[src/rtl/neuron_sequencer_pkg.sv]
// Shared types and constants for the SNN layer sequencer (package snn_pkg).
package snn_pkg;

    localparam int unsigned DEF_NUM_INPUTS  = 16;
    localparam int unsigned DEF_NUM_OUTPUTS = 10;
    localparam int unsigned DEF_WEIGHT_SIZE = 8;
    localparam int unsigned DEF_V_MEM_SIZE  = 8;
    localparam int unsigned DEF_B_SIZE      = 8;
    localparam int unsigned DEF_COUNT_WIDTH = 8;

    localparam logic FN_ADD   = 1'b0;
    localparam logic FN_DECAY = 1'b1;

    typedef enum logic [2:0] {
        IDLE,
        SCAN,
        FETCH,
        ACCUM,
        DECAY,
        DONE
    } state_e;

    function automatic int unsigned clog2_min1(input int unsigned n);
        return (n <= 1) ? 1 : $clog2(n);
    endfunction

endpackage

[src/rtl/neuron_sequencer_if.sv]
// Weight-fetch req/valid bus between the sequencer (master) and weight memory (slave).
interface neuron_sequencer_if #(
    parameter int unsigned ADDR_W = 8,
    parameter int unsigned DATA_W = 8
);
    logic              w_req;
    logic [ADDR_W-1:0] w_addr;
    logic              w_valid;
    logic [DATA_W-1:0] w_data;

    modport master (output w_req, w_addr, input  w_valid, w_data);
    modport slave  (input  w_req, w_addr, output w_valid, w_data);
endinterface

[src/rtl/neuron_sequencer_vmem_regfile.sv]
// Membrane-potential register file: one combinational read port, one write port, synchronous clear.
module vmem_regfile #(
    parameter int unsigned DEPTH = 10,
    parameter int unsigned WIDTH = 8,
    parameter int unsigned AW    = 4
) (
    input  logic             clk_i,
    input  logic             clr_i,
    input  logic             we_i,
    input  logic [AW-1:0]    waddr_i,
    input  logic [WIDTH-1:0] wdata_i,
    input  logic [AW-1:0]    raddr_i,
    output logic [WIDTH-1:0] rdata_o
);
    logic [DEPTH-1:0][WIDTH-1:0] mem_q;

    always_ff @(posedge clk_i) begin
        if (clr_i) begin
            mem_q <= '0;
        end else if (we_i) begin
            mem_q[waddr_i] <= wdata_i;
        end
    end

    assign rdata_o = mem_q[raddr_i];
endmodule

[src/rtl/neuron_sequencer.sv]
// Time-step controller for one SNN layer; time-multiplexes an external neuron datapath.
// Optional per-neuron saturating spike counters when SPIKE_COUNT_EN is defined.
module neuron_sequencer
    import snn_pkg::*;
#(
    parameter int unsigned NUM_INPUTS  = DEF_NUM_INPUTS,
    parameter int unsigned NUM_OUTPUTS = DEF_NUM_OUTPUTS,
    parameter int unsigned WEIGHT_SIZE = DEF_WEIGHT_SIZE,
    parameter int unsigned V_MEM_SIZE  = DEF_V_MEM_SIZE,
    parameter int unsigned B_SIZE      = DEF_B_SIZE,
    parameter int unsigned COUNT_WIDTH = DEF_COUNT_WIDTH
) (
    input  logic                   wb_clk_i,
    input  logic                   wb_rst_i,
    input  logic                   start,
    input  logic                   clear_vmem,
    input  logic [NUM_INPUTS-1:0]  in_spikes,
    input  logic [B_SIZE-1:0]      beta,
    input  logic [V_MEM_SIZE-1:0]  v_th,
    neuron_sequencer_if.master     wbus,
    output logic [WEIGHT_SIZE-1:0] n_weight,
    output logic [V_MEM_SIZE-1:0]  n_v_mem_in,
    output logic                   n_function_sel,
    input  logic                   n_spike,
    input  logic [V_MEM_SIZE-1:0]  n_v_mem_out,
    output logic                   busy,
    output logic                   done,
    output logic [NUM_OUTPUTS-1:0] out_spikes
`ifdef SPIKE_COUNT_EN
    ,
    output logic [NUM_OUTPUTS*COUNT_WIDTH-1:0] spike_count
`endif
);
    localparam int unsigned IW = clog2_min1(NUM_INPUTS);
    localparam int unsigned JW = clog2_min1(NUM_OUTPUTS);
    localparam int unsigned AW = clog2_min1(NUM_INPUTS * NUM_OUTPUTS);
    localparam logic [IW-1:0] LAST_I = IW'(NUM_INPUTS - 1);
    localparam logic [JW-1:0] LAST_J = JW'(NUM_OUTPUTS - 1);

    state_e                 state_q, state_d;
    logic [IW-1:0]          i_q, i_d;
    logic [JW-1:0]          j_q, j_d;
    logic [WEIGHT_SIZE-1:0] wt_q, wt_d;
    logic [NUM_INPUTS-1:0]  spk_q, spk_d;
    logic [NUM_OUTPUTS-1:0] out_q, out_d;

    logic                  vm_we, vm_clr;
    logic [V_MEM_SIZE-1:0] vm_rdata;

    // beta and v_th are wired to the neuron at layer level; they only pass by this block.
    logic unused_fwd;
    assign unused_fwd = ^{beta, v_th};

`ifdef SPIKE_COUNT_EN
    logic [NUM_OUTPUTS-1:0][COUNT_WIDTH-1:0] cnt_q, cnt_d;
    assign spike_count = cnt_q;
`else
    logic [COUNT_WIDTH-1:0] unused_cw;
    assign unused_cw = '0;
`endif

    vmem_regfile #(
        .DEPTH (NUM_OUTPUTS),
        .WIDTH (V_MEM_SIZE),
        .AW    (JW)
    ) u_vmem (
        .clk_i   (wb_clk_i),
        .clr_i   (vm_clr),
        .we_i    (vm_we),
        .waddr_i (j_q),
        .wdata_i (n_v_mem_out),
        .raddr_i (j_q),
        .rdata_o (vm_rdata)
    );

    always_ff @(posedge wb_clk_i) begin
        if (wb_rst_i) begin
            state_q <= IDLE;
            i_q     <= '0;
            j_q     <= '0;
            wt_q    <= '0;
            spk_q   <= '0;
            out_q   <= '0;
`ifdef SPIKE_COUNT_EN
            cnt_q   <= '0;
`endif
        end else begin
            state_q <= state_d;
            i_q     <= i_d;
            j_q     <= j_d;
            wt_q    <= wt_d;
            spk_q   <= spk_d;
            out_q   <= out_d;
`ifdef SPIKE_COUNT_EN
            cnt_q   <= cnt_d;
`endif
        end
    end

    always_comb begin
        state_d        = state_q;
        i_d            = i_q;
        j_d            = j_q;
        wt_d           = wt_q;
        spk_d          = spk_q;
        out_d          = out_q;
        vm_we          = 1'b0;
        vm_clr         = wb_rst_i;
        wbus.w_req     = 1'b0;
        wbus.w_addr    = '0;
        n_weight       = '0;
        n_v_mem_in     = '0;
        n_function_sel = FN_ADD;
`ifdef SPIKE_COUNT_EN
        cnt_d          = cnt_q;
`endif
        unique case (state_q)
            IDLE: begin
                if (clear_vmem) begin
                    vm_clr = 1'b1;
`ifdef SPIKE_COUNT_EN
                    cnt_d  = '0;
`endif
                end
                if (start) begin
                    spk_d   = in_spikes;
                    i_d     = '0;
                    j_d     = '0;
                    state_d = SCAN;
                end
            end
            // The last index is resolved by lookahead so no cycle is spent past it.
            SCAN: begin
                if (spk_q[i_q]) begin
                    j_d     = '0;
                    state_d = FETCH;
                end else if (i_q == LAST_I) begin
                    j_d     = '0;
                    state_d = DECAY;
                end else begin
                    i_d = i_q + 1'b1;
                end
            end
            FETCH: begin
                wbus.w_req  = 1'b1;
                wbus.w_addr = AW'(i_q) * AW'(NUM_OUTPUTS) + AW'(j_q);
                if (wbus.w_valid) begin
                    wt_d    = wbus.w_data;
                    state_d = ACCUM;
                end
            end
            ACCUM: begin
                n_function_sel = FN_ADD;
                n_v_mem_in     = vm_rdata;
                n_weight       = wt_q;
                vm_we          = 1'b1;
                if (j_q == LAST_J) begin
                    j_d = '0;
                    if (i_q == LAST_I) begin
                        state_d = DECAY;
                    end else begin
                        i_d     = i_q + 1'b1;
                        state_d = SCAN;
                    end
                end else begin
                    j_d     = j_q + 1'b1;
                    state_d = FETCH;
                end
            end
            DECAY: begin
                n_function_sel = FN_DECAY;
                n_v_mem_in     = vm_rdata;
                vm_we          = 1'b1;
                out_d[j_q]     = n_spike;
`ifdef SPIKE_COUNT_EN
                if (n_spike && (cnt_q[j_q] != '1)) begin
                    cnt_d[j_q] = cnt_q[j_q] + 1'b1;
                end
`endif
                if (j_q == LAST_J) begin
                    j_d     = '0;
                    state_d = DONE;
                end else begin
                    j_d = j_q + 1'b1;
                end
            end
            DONE: begin
                state_d = IDLE;
            end
            default: begin
                state_d = IDLE;
            end
        endcase
    end

    assign done       = (state_q == DONE);
    assign busy       = (state_q != IDLE) && (state_q != DONE);
    assign out_spikes = out_q;
endmodule

[src/flat_wrapper.sv]
// flat-port wrapper written by rule: the top's interface ports become plain ports
module neuron_sequencer_flat import snn_pkg::*;
#(
    parameter int unsigned NUM_INPUTS  = DEF_NUM_INPUTS,
    parameter int unsigned NUM_OUTPUTS = DEF_NUM_OUTPUTS,
    parameter int unsigned WEIGHT_SIZE = DEF_WEIGHT_SIZE,
    parameter int unsigned V_MEM_SIZE  = DEF_V_MEM_SIZE,
    parameter int unsigned B_SIZE      = DEF_B_SIZE,
    parameter int unsigned COUNT_WIDTH = DEF_COUNT_WIDTH
)
  (wb_clk_i, wb_rst_i, start, clear_vmem, in_spikes, beta, v_th, n_weight, n_v_mem_in, n_function_sel, n_spike, n_v_mem_out, busy, done, out_spikes, wbus_w_req, wbus_w_addr, wbus_w_valid, wbus_w_data);
  neuron_sequencer_if #(.ADDR_W(3), .DATA_W(8)) wbus_i ();
  input  logic wb_clk_i;
  input  logic wb_rst_i;
  input  logic start;
  input  logic clear_vmem;
  input  logic [NUM_INPUTS-1:0] in_spikes;
  input  logic [B_SIZE-1:0] beta;
  input  logic [V_MEM_SIZE-1:0] v_th;
  output logic [WEIGHT_SIZE-1:0] n_weight;
  output logic [V_MEM_SIZE-1:0] n_v_mem_in;
  output logic n_function_sel;
  input  logic n_spike;
  input  logic [V_MEM_SIZE-1:0] n_v_mem_out;
  output logic busy;
  output logic done;
  output logic [NUM_OUTPUTS-1:0] out_spikes;
  output wire logic [$bits(wbus_i.w_req)-1:0] wbus_w_req;
  output wire logic [$bits(wbus_i.w_addr)-1:0] wbus_w_addr;
  input wire logic [$bits(wbus_i.w_valid)-1:0] wbus_w_valid;
  input wire logic [$bits(wbus_i.w_data)-1:0] wbus_w_data;
  assign wbus_w_req = wbus_i.w_req;
  assign wbus_w_addr = wbus_i.w_addr;
  assign wbus_i.w_valid = wbus_w_valid;
  assign wbus_i.w_data = wbus_w_data;
  neuron_sequencer #(.NUM_INPUTS(NUM_INPUTS), .NUM_OUTPUTS(NUM_OUTPUTS), .WEIGHT_SIZE(WEIGHT_SIZE), .V_MEM_SIZE(V_MEM_SIZE), .B_SIZE(B_SIZE), .COUNT_WIDTH(COUNT_WIDTH)) u_core (.wb_clk_i(wb_clk_i), .wb_rst_i(wb_rst_i), .start(start), .clear_vmem(clear_vmem), .in_spikes(in_spikes), .beta(beta), .v_th(v_th), .wbus(wbus_i), .n_weight(n_weight), .n_v_mem_in(n_v_mem_in), .n_function_sel(n_function_sel), .n_spike(n_spike), .n_v_mem_out(n_v_mem_out), .busy(busy), .done(done), .out_spikes(out_spikes));
endmodule
[config.mk]
export PLATFORM = ihp-sg13g2
export DESIGN_NAME = neuron_sequencer_flat
export DESIGN_NICKNAME = d
export VERILOG_FILES = /design/src/rtl/neuron_sequencer_pkg.sv /design/src/rtl/neuron_sequencer_if.sv /design/src/rtl/neuron_sequencer_vmem_regfile.sv /design/src/rtl/neuron_sequencer.sv /design/src/flat_wrapper.sv
export SDC_FILE = /design/constraint.sdc
export NUM_CORES = 1
export LEC_CHECK = 0
export BUFFER_PORTS_ARGS = -buffer_cell sg13g2_buf_2
export CORE_MARGIN = 20
export CORE_UTILIZATION = 59
export CTS_CLUSTER_DIAMETER = 150
export DETAILED_ROUTE_END_ITERATION = 8
export PLACE_DENSITY = 0.82
export SLEW_MARGIN = 20
export SYNTH_ARGS = -nofsm -noshare
export SYNTH_HDL_FRONTEND = slang
export SYNTH_HIERARCHICAL = 1
export SYNTH_SLANG_ARGS = --single-unit
[constraint.sdc]
create_clock -name wb_clk_i -period 1.9 [get_ports wb_clk_i]
set_clock_uncertainty 0.15 [all_clocks]
set_input_delay 0.38 -clock wb_clk_i [delete_from_list [all_inputs] [get_ports wb_clk_i]]
set_output_delay 0.38 -clock wb_clk_i [all_outputs]
set_load 0.1 [all_outputs]
==> flow_metrics.env, run 1 <==
export IMPL_initial_utilization=0.604
export IMPL_dr_total_vias=6129
export IMPL_dieHeight_um=187
export IMPL_crit_type="flop to output port"
export IMPL_fin_crit_sh=1.03
export IMPL_synth_comb_area_leader="simple AND/OR/NAND/NOR gates"
export IMPL_num_rows=38
export IMPL_fanout_violations=1
export IMPL_ys_warnings_count=5
export IMPL_synth_area_mux_share=0.128
export IMPL_cts_tree="built"
export IMPL_numCtsBuffers=49
export IMPL_synth_top_area_share=0.482
export IMPL_holdBufCountCts=0
export IMPL_h_tree_depth=5
export IMPL_tightest_slew_ps=282
export IMPL_grt_max_degree=17
export IMPL_syn_area_sq_mm=0.0127
export IMPL_syn_inst=725
export IMPL_ys_types=36
export IMPL_fin_nets=1061
export IMPL_wl_per_cell_um=25.9
export IMPL_setup_slack_ps=-66.4
export IMPL_grt_overflow=0
export IMPL_wl_metal2_um=13800
export IMPL_yosys_top_cells_area="dfrbpq_1 (48%), mux2_1 (8.9%), nand2_1 (7.3%)"
export IMPL_violations="max-fanout violations, negative setup slack"
export IMPL_drt_pass1_iterations=5
export IMPL_cts_sinks=125
export IMPL_insertion_delay_ps=370
export IMPL_drive_above_1_share=0.181
export IMPL_p_leak_nw=442
export IMPL_drtIter0Drc=523
export IMPL_status="finished with violations"
export IMPL_ant_nets=0
export IMPL_endpoint_kind="output port"
export IMPL_nWellTaps=0
export IMPL_crit_required_ps=1370
export IMPL_vias_per_cell=6.08
export IMPL_ctsRootBufferMaster="buf_8"
export IMPL_finalCriticalPeriod_ps=1970
export IMPL_finalNonFillerCells=1008
export IMPL_path_max_fanout=8
export IMPL_dieWidth_um=187
export IMPL_clk_pin_slew_ps=30
export IMPL_min_path_type="primary input to flop"
export IMPL_die_area_sq_mm=0.0349
export IMPL_power_density_mw_per_mm2=460
export IMPL_wl_metal4_um=1420
export IMPL_worstPathArrival_ps=1440
export IMPL_maxCapViolCount=0
export IMPL_peakVddDrop_uv=10100
export IMPL_drc=0
export IMPL_place_gp_congestion=0.568
export IMPL_yosys_top_cells_count="nand2_1 (127), dfrbpq_1 (125), a21oi_1 (90), mux2_1 (62), o21ai_1 (61)"
export IMPL_synthToLayoutAreaGrowth_pct=27.5
export IMPL_synth_most_common_cell="nand2_1"
export IMPL_hold_viol=0
export IMPL_grt_pass1_wl_um=40400
export IMPL_rsz0062_at_grt="yes"
export IMPL_wl_metal3_um=10900
export IMPL_io_buffers=70
export IMPL_grt_pass1_vias=6142
export IMPL_routed_wl_um=26100
export IMPL_antenna_found_initial=0
export IMPL_yosys_area_share_simple=0.203
export IMPL_synth_top_area_cell="dfrbpq_1"
export IMPL_clockBufferDepth=3
export IMPL_setup_viol=9
export IMPL_place_ws_ps=39.1
export IMPL_hpwl_um=18300
export IMPL_synth_xor_area_frac=0.00343
export IMPL_drv_slew=0
export IMPL_grt_usage=0.100
export IMPL_fillers=790
export IMPL_ios=87
export IMPL_synth_area_per_cell_sq_um=17.5
export IMPL_fmax_mhz=509
export IMPL_max_slew_margin=0.887
export IMPL_synthFlopType="dfrbpq_1"
export IMPL_core_sq_mm=0.0210
export IMPL_diodes=0
export IMPL_place_inst=943
export IMPL_ys_seq_area_frac=0.482
export IMPL_cp_start_kind="flop"
export IMPL_ys_ff_latch=125
export IMPL_synth_compound_area_frac=0.112
[layer usage]
metal / vias up / GRT usage / share of wire
Metal1: 3021 / - / -
Metal2: 2838 / 0.256 / 0.53
Metal3: 263 / 0.152 / 0.42
Metal4: 7 / 0.00417 / 0.054
Metal5: - / 0 / 0.00061
[power breakdown]
part,internal (mW),switching (mW)
combinational,0.106,0.210
sequential,3.61,0.0188
clock,2.50,1.01
total,6.21,1.24
[stage by stage]
| stage | total power, mW | area (sq um) | setup TNS (ps) | hold WS, ps | util |
|---|---|---|---|---|---|
| 2_1_floorplan | 3.88 | 13600 | -43.7 | 122 | - |
| 3_3_place_gp | 3.94 | 14400 | 0 | 135 | 0.683 |
| 3_5_place_dp | 3.95 | 14400 | 0 | 139 | 0.683 |
| 4_1_cts | 7.44 | 16000 | -821 | 22.9 | 0.761 |
| 5_1_grt | 7.63 | 16200 | -1380 | 21.8 | 0.770 |
| 6_report | 7.45 | 16200 | -418 | 39.2 | 0.770 |
[sequential cells by signal (all words and copies together), names as in the netlist]
register / cells
u_core/u_vmem/mem_q: 80
u_core/spk_q: 16
u_core/out_spikes: 10
u_core/wt_q: 8
u_core/i_q: 4
u_core/j_q: 4
u_core/state_q: 3
[critical path, stage by stage, from the launching register on]
cell and delay (ps):
dfrbpq_2 220, buf_16 100, mux4_1 210, or2_1 80
o21ai_1 80, o21ai_1 120, and2_2 150, buf_16 90
[final timing paths]
path / from / to / slack, ps / depth (start not counted)
setup / recovery: u_core/j_q[2] / n_v_mem_in[5] / -70 / 7
hold / removal: wbus_w_data[7] / u_core/wt_q[7] / 40 / 3
setup reg to reg: u_core/state_q[2] / u_core/u_vmem/mem_q[31] / 60 / 10
hold reg to reg: u_core/wt_q[7] / u_core/wt_q[7] / 150 / 2
[placed cells by master (no fill, tap or decap), drive strengths merged]
| master | instances |
|---|---|
| a221oi | 1 |
| inv | 11 |
| nor2 | 17 |
| xnor2 | 1 |
| or3 | 2 |
| nor2b | 42 |
| or4 | 3 |
| or2 | 12 |
| nand4 | 6 |
| o21ai | 61 |
| xor2 | 2 |
| nand2 | 127 |
| a21o | 1 |
| nand3 | 8 |
| mux2 | 62 |
| nor3 | 16 |
| mux4 | 13 |
| a22oi | 1 |
| nand3b | 3 |
| and2 | 24 |
| tiehi | 125 |
| buf | 217 |
| dfrbpq | 125 |
| nand2b | 35 |
| nor4 | 2 |
| a21oi | 91 |
[layout make-up]
class,count,area (sq um),area share
tie,125,907,0.0560
sequential,125,6130,0.379
multi-input combinational,530,5700,0.352
timing repair buffer,168,1890,0.117
clock inverter,3,16.3,0.00101
inverter,8,49.0,0.00302
clock buffer,49,1500,0.0929
[kinds of logic after synthesis]
| logic type | after synthesis |
|---|---|
| and+or+nand+nor | 297 |
| muxes | 75 |
| buffers and inverters | 68 |
| xor gates and xnor gates | 3 |
| other | 2 |
| DFF | 125 |
| AOI/OAI and AO/OA | 155 |
[timing repair]
action | 4_1_cts | 5_1_grt
resized for setup | 28 | 17
pin swaps | 6 | 12
gates cloned | 0 | 0
setup buffers | 2 | 11
endpoints found under the setup margin | 18 | 74
(Power assumes the default switching activity.)
==> run 2, diff against run 1 <==
--- a/config.mk
+++ b/config.mk
@@ -11,6 +11,7 @@
 export CTS_CLUSTER_DIAMETER = 150
 export DETAILED_ROUTE_END_ITERATION = 8
 export PLACE_DENSITY = 0.82
+export RECOVER_POWER = 50
 export SLEW_MARGIN = 20
 export SYNTH_ARGS = -nofsm -noshare
 export SYNTH_HDL_FRONTEND = slang
==> flow_metrics.env, run 2 (synthesis gave the netlist of run 1 again) <==
export IMPL_largest_reg_flops=80
export IMPL_reg2reg_from="u_core/state_q[2]"
export IMPL_fillers=800
export IMPL_drc=0
export IMPL_ant_nets=0
export IMPL_routed_wl_um=26000
export IMPL_place_ws_ps=39.1
export IMPL_wl_per_cell_um=25.8
export IMPL_crit_path_max_incr_delay_ps=220
export IMPL_worstPathArrival_ps=1440
export IMPL_crit_chain="buf_16, mux4_1, or2_1, o21ai_1, o21ai_1, and2_2, buf_16"
export IMPL_drive_above_1_share=0.168
export IMPL_max_slew_margin=0.817
export IMPL_hold_slack_ps=39.7
export IMPL_ff_latch_area_sq_mm=0.00613
export IMPL_grt_pass1_vias=6142
export IMPL_finalCriticalPeriod_ps=1970
export IMPL_drt_pass1_iterations=5
export IMPL_setup_viol=9
export IMPL_drv_slew=0
export IMPL_drtIter0Drc=469
export IMPL_min_to="u_core/wt_q[7]"
export IMPL_fin_nets=1061
export IMPL_crit_family="simple AND/OR/NAND/NOR gates"
export IMPL_core_sq_mm=0.0210
export IMPL_fanout_violations=1
export IMPL_initial_utilization=0.604
export IMPL_cts_sinks=125
export IMPL_wl_metal4_um=1570
export IMPL_p_leak_nw=442
export IMPL_synthToLayoutAreaGrowth_pct=27.3
export IMPL_hp_start="wbus_w_data[7]"
export IMPL_utilization=0.769
export IMPL_largest_register="u_core/u_vmem/mem_q"
export IMPL_endpoint_kind="output port"
export IMPL_path_buf_inv=2
export IMPL_reg2reg_depth=10
export IMPL_total_power_mw=7.45
export IMPL_path_max_fanout=8
export IMPL_grt_overflow=0
export IMPL_place_gp_congestion=0.568
export IMPL_ctsRootBufferMaster="buf_8"
export IMPL_whs_path_depth=3
export IMPL_peakVddDrop_uv=10000
export IMPL_tightest_slew_ps=458
export IMPL_min_path_type="primary input to flop"
export IMPL_vias_per_cell=6.07
export IMPL_fin_area_sq_mm=0.0162
export IMPL_clockBufferDepth=3
export IMPL_final_common_cell="nand2_1"
export IMPL_ff2ff_setup_slack_ps=50
export IMPL_fmax_mhz=508
export IMPL_diodes=0
export IMPL_maxCapViolCount=0
export IMPL_grt_usage=0.100
export IMPL_h_tree_depth=5
export IMPL_cp_start_kind="flop"
export IMPL_grt_max_degree=17
export IMPL_grt_pass1_wl_um=40400
export IMPL_status="finished with violations"
export IMPL_antenna_found_initial=0
export IMPL_crit_required_ps=1370
export IMPL_r2r_end="u_core/u_vmem/mem_q[31]"
export IMPL_violations="max-fanout violations, negative setup slack"
export IMPL_die_area_sq_mm=0.0349
export IMPL_multiInputGateArea_sq_mm=0.00568
export IMPL_placed_area_sq_mm=0.0144
export IMPL_setup_slack_ps=-69.9
export IMPL_final_cell_mix="nand2_1 (126), tiehi (125), dfrbpq_1 (120), a21oi_1 (90), buf_1 (83)"
export IMPL_rsz0062_at_grt="yes"
export IMPL_cpMaxStageDelayCell="dfrbpq_2"
export IMPL_numCtsBuffers=49
export IMPL_hold_viol=0
export IMPL_clk_pin_slew_ps=30
export IMPL_wl_metal3_um=10900
export IMPL_ios=87
export IMPL_dieHeight_um=187
export IMPL_nWellTaps=0
export IMPL_power_density_mw_per_mm2=461
export IMPL_holdBufCountCts=0
export IMPL_fin_crit_sh=1.04
export IMPL_cts_tree="built"
export IMPL_insertion_delay_ps=370
export IMPL_wl_metal2_um=13600
export IMPL_hpwl_um=18300
export IMPL_num_rows=38
export IMPL_dr_total_vias=6121
export IMPL_dieWidth_um=187
export IMPL_crit_type="flop to output port"
export IMPL_io_buffers=70
-- run 2: metal layers --
metal	part of all wire	vias up	track usage
Metal3	0.42	259	0.152
Metal5	0.00015	-	0
Metal1	-	3021	-
Metal2	0.52	2839	0.256
Metal4	0.060	2	0.00417
-- run 2: power breakdown --
group | internal, mW | total (mW) | switching (mW)
Sequential | 3.61 | 3.63 | 0.0185
Clock | 2.50 | 3.51 | 1.01
Combinational | 0.106 | 0.315 | 0.209
-- run 2: what timing repair did --
action	4_1_cts	5_1_grt
setup buffers	2	11
pin swaps	6	12
endpoints found under the setup margin	18	74
resized for setup	28	17
-- run 2: final cells by class --
| type | instances | share of cell area |
|---|---|---|
| sequential | 125 | 0.379 |
| multi-input combinational | 530 | 0.351 |
| timing repair buffer | 168 | 0.116 |
| clock buffer | 49 | 0.0931 |
| tie | 125 | 0.0561 |
| inverter | 8 | 0.00292 |
| clock inverter | 3 | 0.00101 |
-- run 2: per-stage QoR --
stage	TNS (ps)	cells
after floorplan	-43.7	848
after global placement	0	943
after detailed placement	0	943
after CTS	-821	997
after global routing	-1750	1008
final	-463	1008
-- run 2: how the worst max path moves through the flow --
stage / start / end / slack, ps / depth (start not counted)
after CTS: u_core/j_q[2] / n_v_mem_in[0] / -120 / 6
after floorplan: u_core/state_q[0] / wbus_w_addr[0] / -40 / 3
after detailed placement: u_core/state_q[0] / u_core/u_vmem/mem_q[24] / 40 / 8
after global placement: u_core/state_q[0] / u_core/u_vmem/mem_q[26] / 140 / 8
after global routing: u_core/j_q[2] / n_v_mem_in[0] / -170 / 7
final: u_core/j_q[2] / n_v_mem_in[5] / -70 / 7
-- run 2: worst register-to-register path, stage by stage, from the launching register on --
cell and delay [ps]:
dfrbpq_1 200, nor2b_1 140, nand2_1 100, inv_1 80, or2_2 120, buf_2 140, nand3_1 210, nor3_2 190
buf_2 150, mux2_1 170, nor2b_1 70
==> run 3, diff against run 2 <==
--- a/config.mk
+++ b/config.mk
@@ -7,10 +7,11 @@
 export LEC_CHECK = 0
 export BUFFER_PORTS_ARGS = -buffer_cell sg13g2_buf_2
 export CORE_MARGIN = 20
-export CORE_UTILIZATION = 59
+export CORE_UTILIZATION = 53
 export CTS_CLUSTER_DIAMETER = 150
 export DETAILED_ROUTE_END_ITERATION = 8
-export PLACE_DENSITY = 0.82
+export GPL_TIMING_DRIVEN = 0
+export PLACE_DENSITY = 0.78
 export RECOVER_POWER = 50
 export SLEW_MARGIN = 20
 export SYNTH_ARGS = -nofsm -noshare
==> constraint.sdc (replaced) <==
create_clock -name wb_clk_i -period 1.8 [get_ports wb_clk_i]
set_clock_uncertainty 0.15 [all_clocks]
set_input_delay 0.36 -clock wb_clk_i [delete_from_list [all_inputs] [get_ports wb_clk_i]]
set_output_delay 0.36 -clock wb_clk_i [all_outputs]
set_load 0.1 [all_outputs]
==> flow_metrics.env, run 3 (synthesis gave the netlist of run 1 again) <==
export IMPL_status="finished with violations"
export IMPL_nWellTaps=0
export IMPL_maxCapViolCount=0
export IMPL_endpoint_kind="output port"
export IMPL_grt_usage=0.105
export IMPL_synthToLayoutAreaGrowth_pct=41.6
export IMPL_grt_max_degree=17
export IMPL_power_density_mw_per_mm2=446
export IMPL_hold_viol=0
export IMPL_intPower_mw=6.63
export IMPL_drv_slew=0
export IMPL_ctsRootBufferMaster="buf_8"
export IMPL_cp_start_kind="flop"
export IMPL_drc=0
export IMPL_dieWidth_um=195
export IMPL_fmax_mhz=494
export IMPL_num_rows=40
export IMPL_crit_required_ps=1290
export IMPL_total_power_mw=8.02
export IMPL_clk_pin_slew_ps=30
export IMPL_drtIter0Drc=506
export IMPL_core_sq_mm=0.0234
export IMPL_fanout_violations=1
export IMPL_vias_per_cell=6.07
export IMPL_setup_slack_ps=-226
export IMPL_grt_pass1_vias=6679
export IMPL_dr_total_vias=6611
export IMPL_wl_metal4_um=2370
export IMPL_wl_per_cell_um=29.2
export IMPL_drt_pass1_iterations=5
export IMPL_ant_nets=0
export IMPL_swShare=0.173
export IMPL_p_switching_mw=1.38
export IMPL_max_slew_margin=0.828
export IMPL_finalCriticalPeriod_ps=2030
export IMPL_ff2ff_setup_slack_ps=-50
export IMPL_largest_register="u_core/u_vmem/mem_q"
export IMPL_p_seq_frac=0.477
export IMPL_finalNonFillerCells=1090
export IMPL_fin_nets=1142
export IMPL_rsz0062_at_grt="yes"
export IMPL_ios=87
export IMPL_final_cell_mix="nand2_1 (125), tiehi (125), dfrbpq_1 (120), buf_1 (99), a21oi_1 (87)"
export IMPL_worstPathArrival_ps=1520
export IMPL_diodes=0
export IMPL_insertion_delay_ps=370
export IMPL_fillers=872
export IMPL_pwr_share_comb=0.056
export IMPL_drive_above_1_share=0.213
export IMPL_min_path_type="primary input to flop"
export IMPL_grt_pass1_wl_um=45800
export IMPL_initial_utilization=0.543
export IMPL_p_leak_nw=520
export IMPL_clock_power_share=0.466
export IMPL_path_max_fanout=5
export IMPL_peakVddDrop_uv=10400
export IMPL_setup_viol=42
export IMPL_numCtsBuffers=49
export IMPL_place_ws_ps=-528
export IMPL_cts_tree="built"
export IMPL_crit_type="flop to output port"
export IMPL_dieHeight_um=195
export IMPL_die_area_sq_mm=0.0379
export IMPL_grt_overflow=0
export IMPL_tightest_slew_ps=432
export IMPL_utilization=0.770
export IMPL_wl_metal3_um=13500
export IMPL_io_buffers=60
export IMPL_fin_crit_sh=1.13
export IMPL_routed_wl_um=31900
export IMPL_place_gp_congestion=0.539
export IMPL_antenna_found_initial=0
export IMPL_clockBufferDepth=3
export IMPL_hpwl_um=19800
export IMPL_violations="max-fanout violations, negative setup slack"
export IMPL_largest_reg_flops=80
export IMPL_wl_metal2_um=16000
export IMPL_h_tree_depth=5
export IMPL_place_inst=960
export IMPL_cts_sinks=125
[run 3: cell count changes in the layout (fill, tap and decap cells not counted), sizes merged]
cell and change:
buf +69, dlygate4sd3 +13
[run 3: area by class of cell]
cell class / instances / area (sq um) / share of cell area
tie: 125 / 907 / 0.0504
multi-input combinational: 530 / 5750 / 0.320
timing repair buffer: 191 / 2570 / 0.143
clock buffer: 50 / 1510 / 0.0840
buffer: 58 / 1040 / 0.0577
sequential: 125 / 6130 / 0.341
inverter: 8 / 67.1 / 0.00373
clock inverter: 3 / 16.3 / 0.000908
[run 3: worst paths after layout]
kind                            cells past startpoint                      end              start
worst max-delay path                                8            n_v_mem_in[6]      u_core/j_q[2]
worst min-delay path                                3         u_core/spk_q[10]      in_spikes[10]
worst max register to register                     13  u_core/u_vmem/mem_q[29]  u_core/state_q[2]
worst min register to register                      2          u_core/spk_q[9]    u_core/spk_q[9]
[run 3: what timing repair did]
item / CTS / global route
endpoints found under the hold margin: 8 / 7
resized for setup: 119 / 67
setup buffers: 59 / 23
hold buffers: 7 / 6
setup endpoints to repair: 107 / 106
pin swaps: 28 / 29
[run 3: critical path, stage by stage (launching register included)]
cell and delay [ps]:
dfrbpq_2 220, buf_16 100, buf_16 80, mux4_1 220
or2_1 90, o21ai_1 80, o21ai_1 110, and2_2 150
buf_16 100
[run 3: per-stage QoR]
step | hold slack [ps] | cell area, sq um | setup TNS (ps)
after global routing | -0.500 | 18000 | -7210
after floorplan | 122 | 13600 | -0.564
after global placement | 135 | 14200 | -12690
after CTS | 0.372 | 17500 | -1520
final | 16.9 | 18000 | -2290
after detailed placement | 143 | 14500 | -31230
[run 3: power groups by stage]
stage | logic [mW] | registers [mW] | clock network (mW)
floorplan | 0.250 | 3.85 | 0
global placement | 0.335 | 3.86 | 0
detailed placement | 0.366 | 3.86 | 0
CTS | 0.404 | 3.83 | 3.71
global route | 0.486 | 3.83 | 3.88
finish | 0.452 | 3.83 | 3.74
[run 3: per-layer routing]
layer,up-vias,global-route usage,part of all wire
Metal4,6,0.00349,0.074
Metal2,3080,0.258,0.50
Metal3,340,0.167,0.42
Metal5,-,0,0.0011
Metal1,3185,-,-
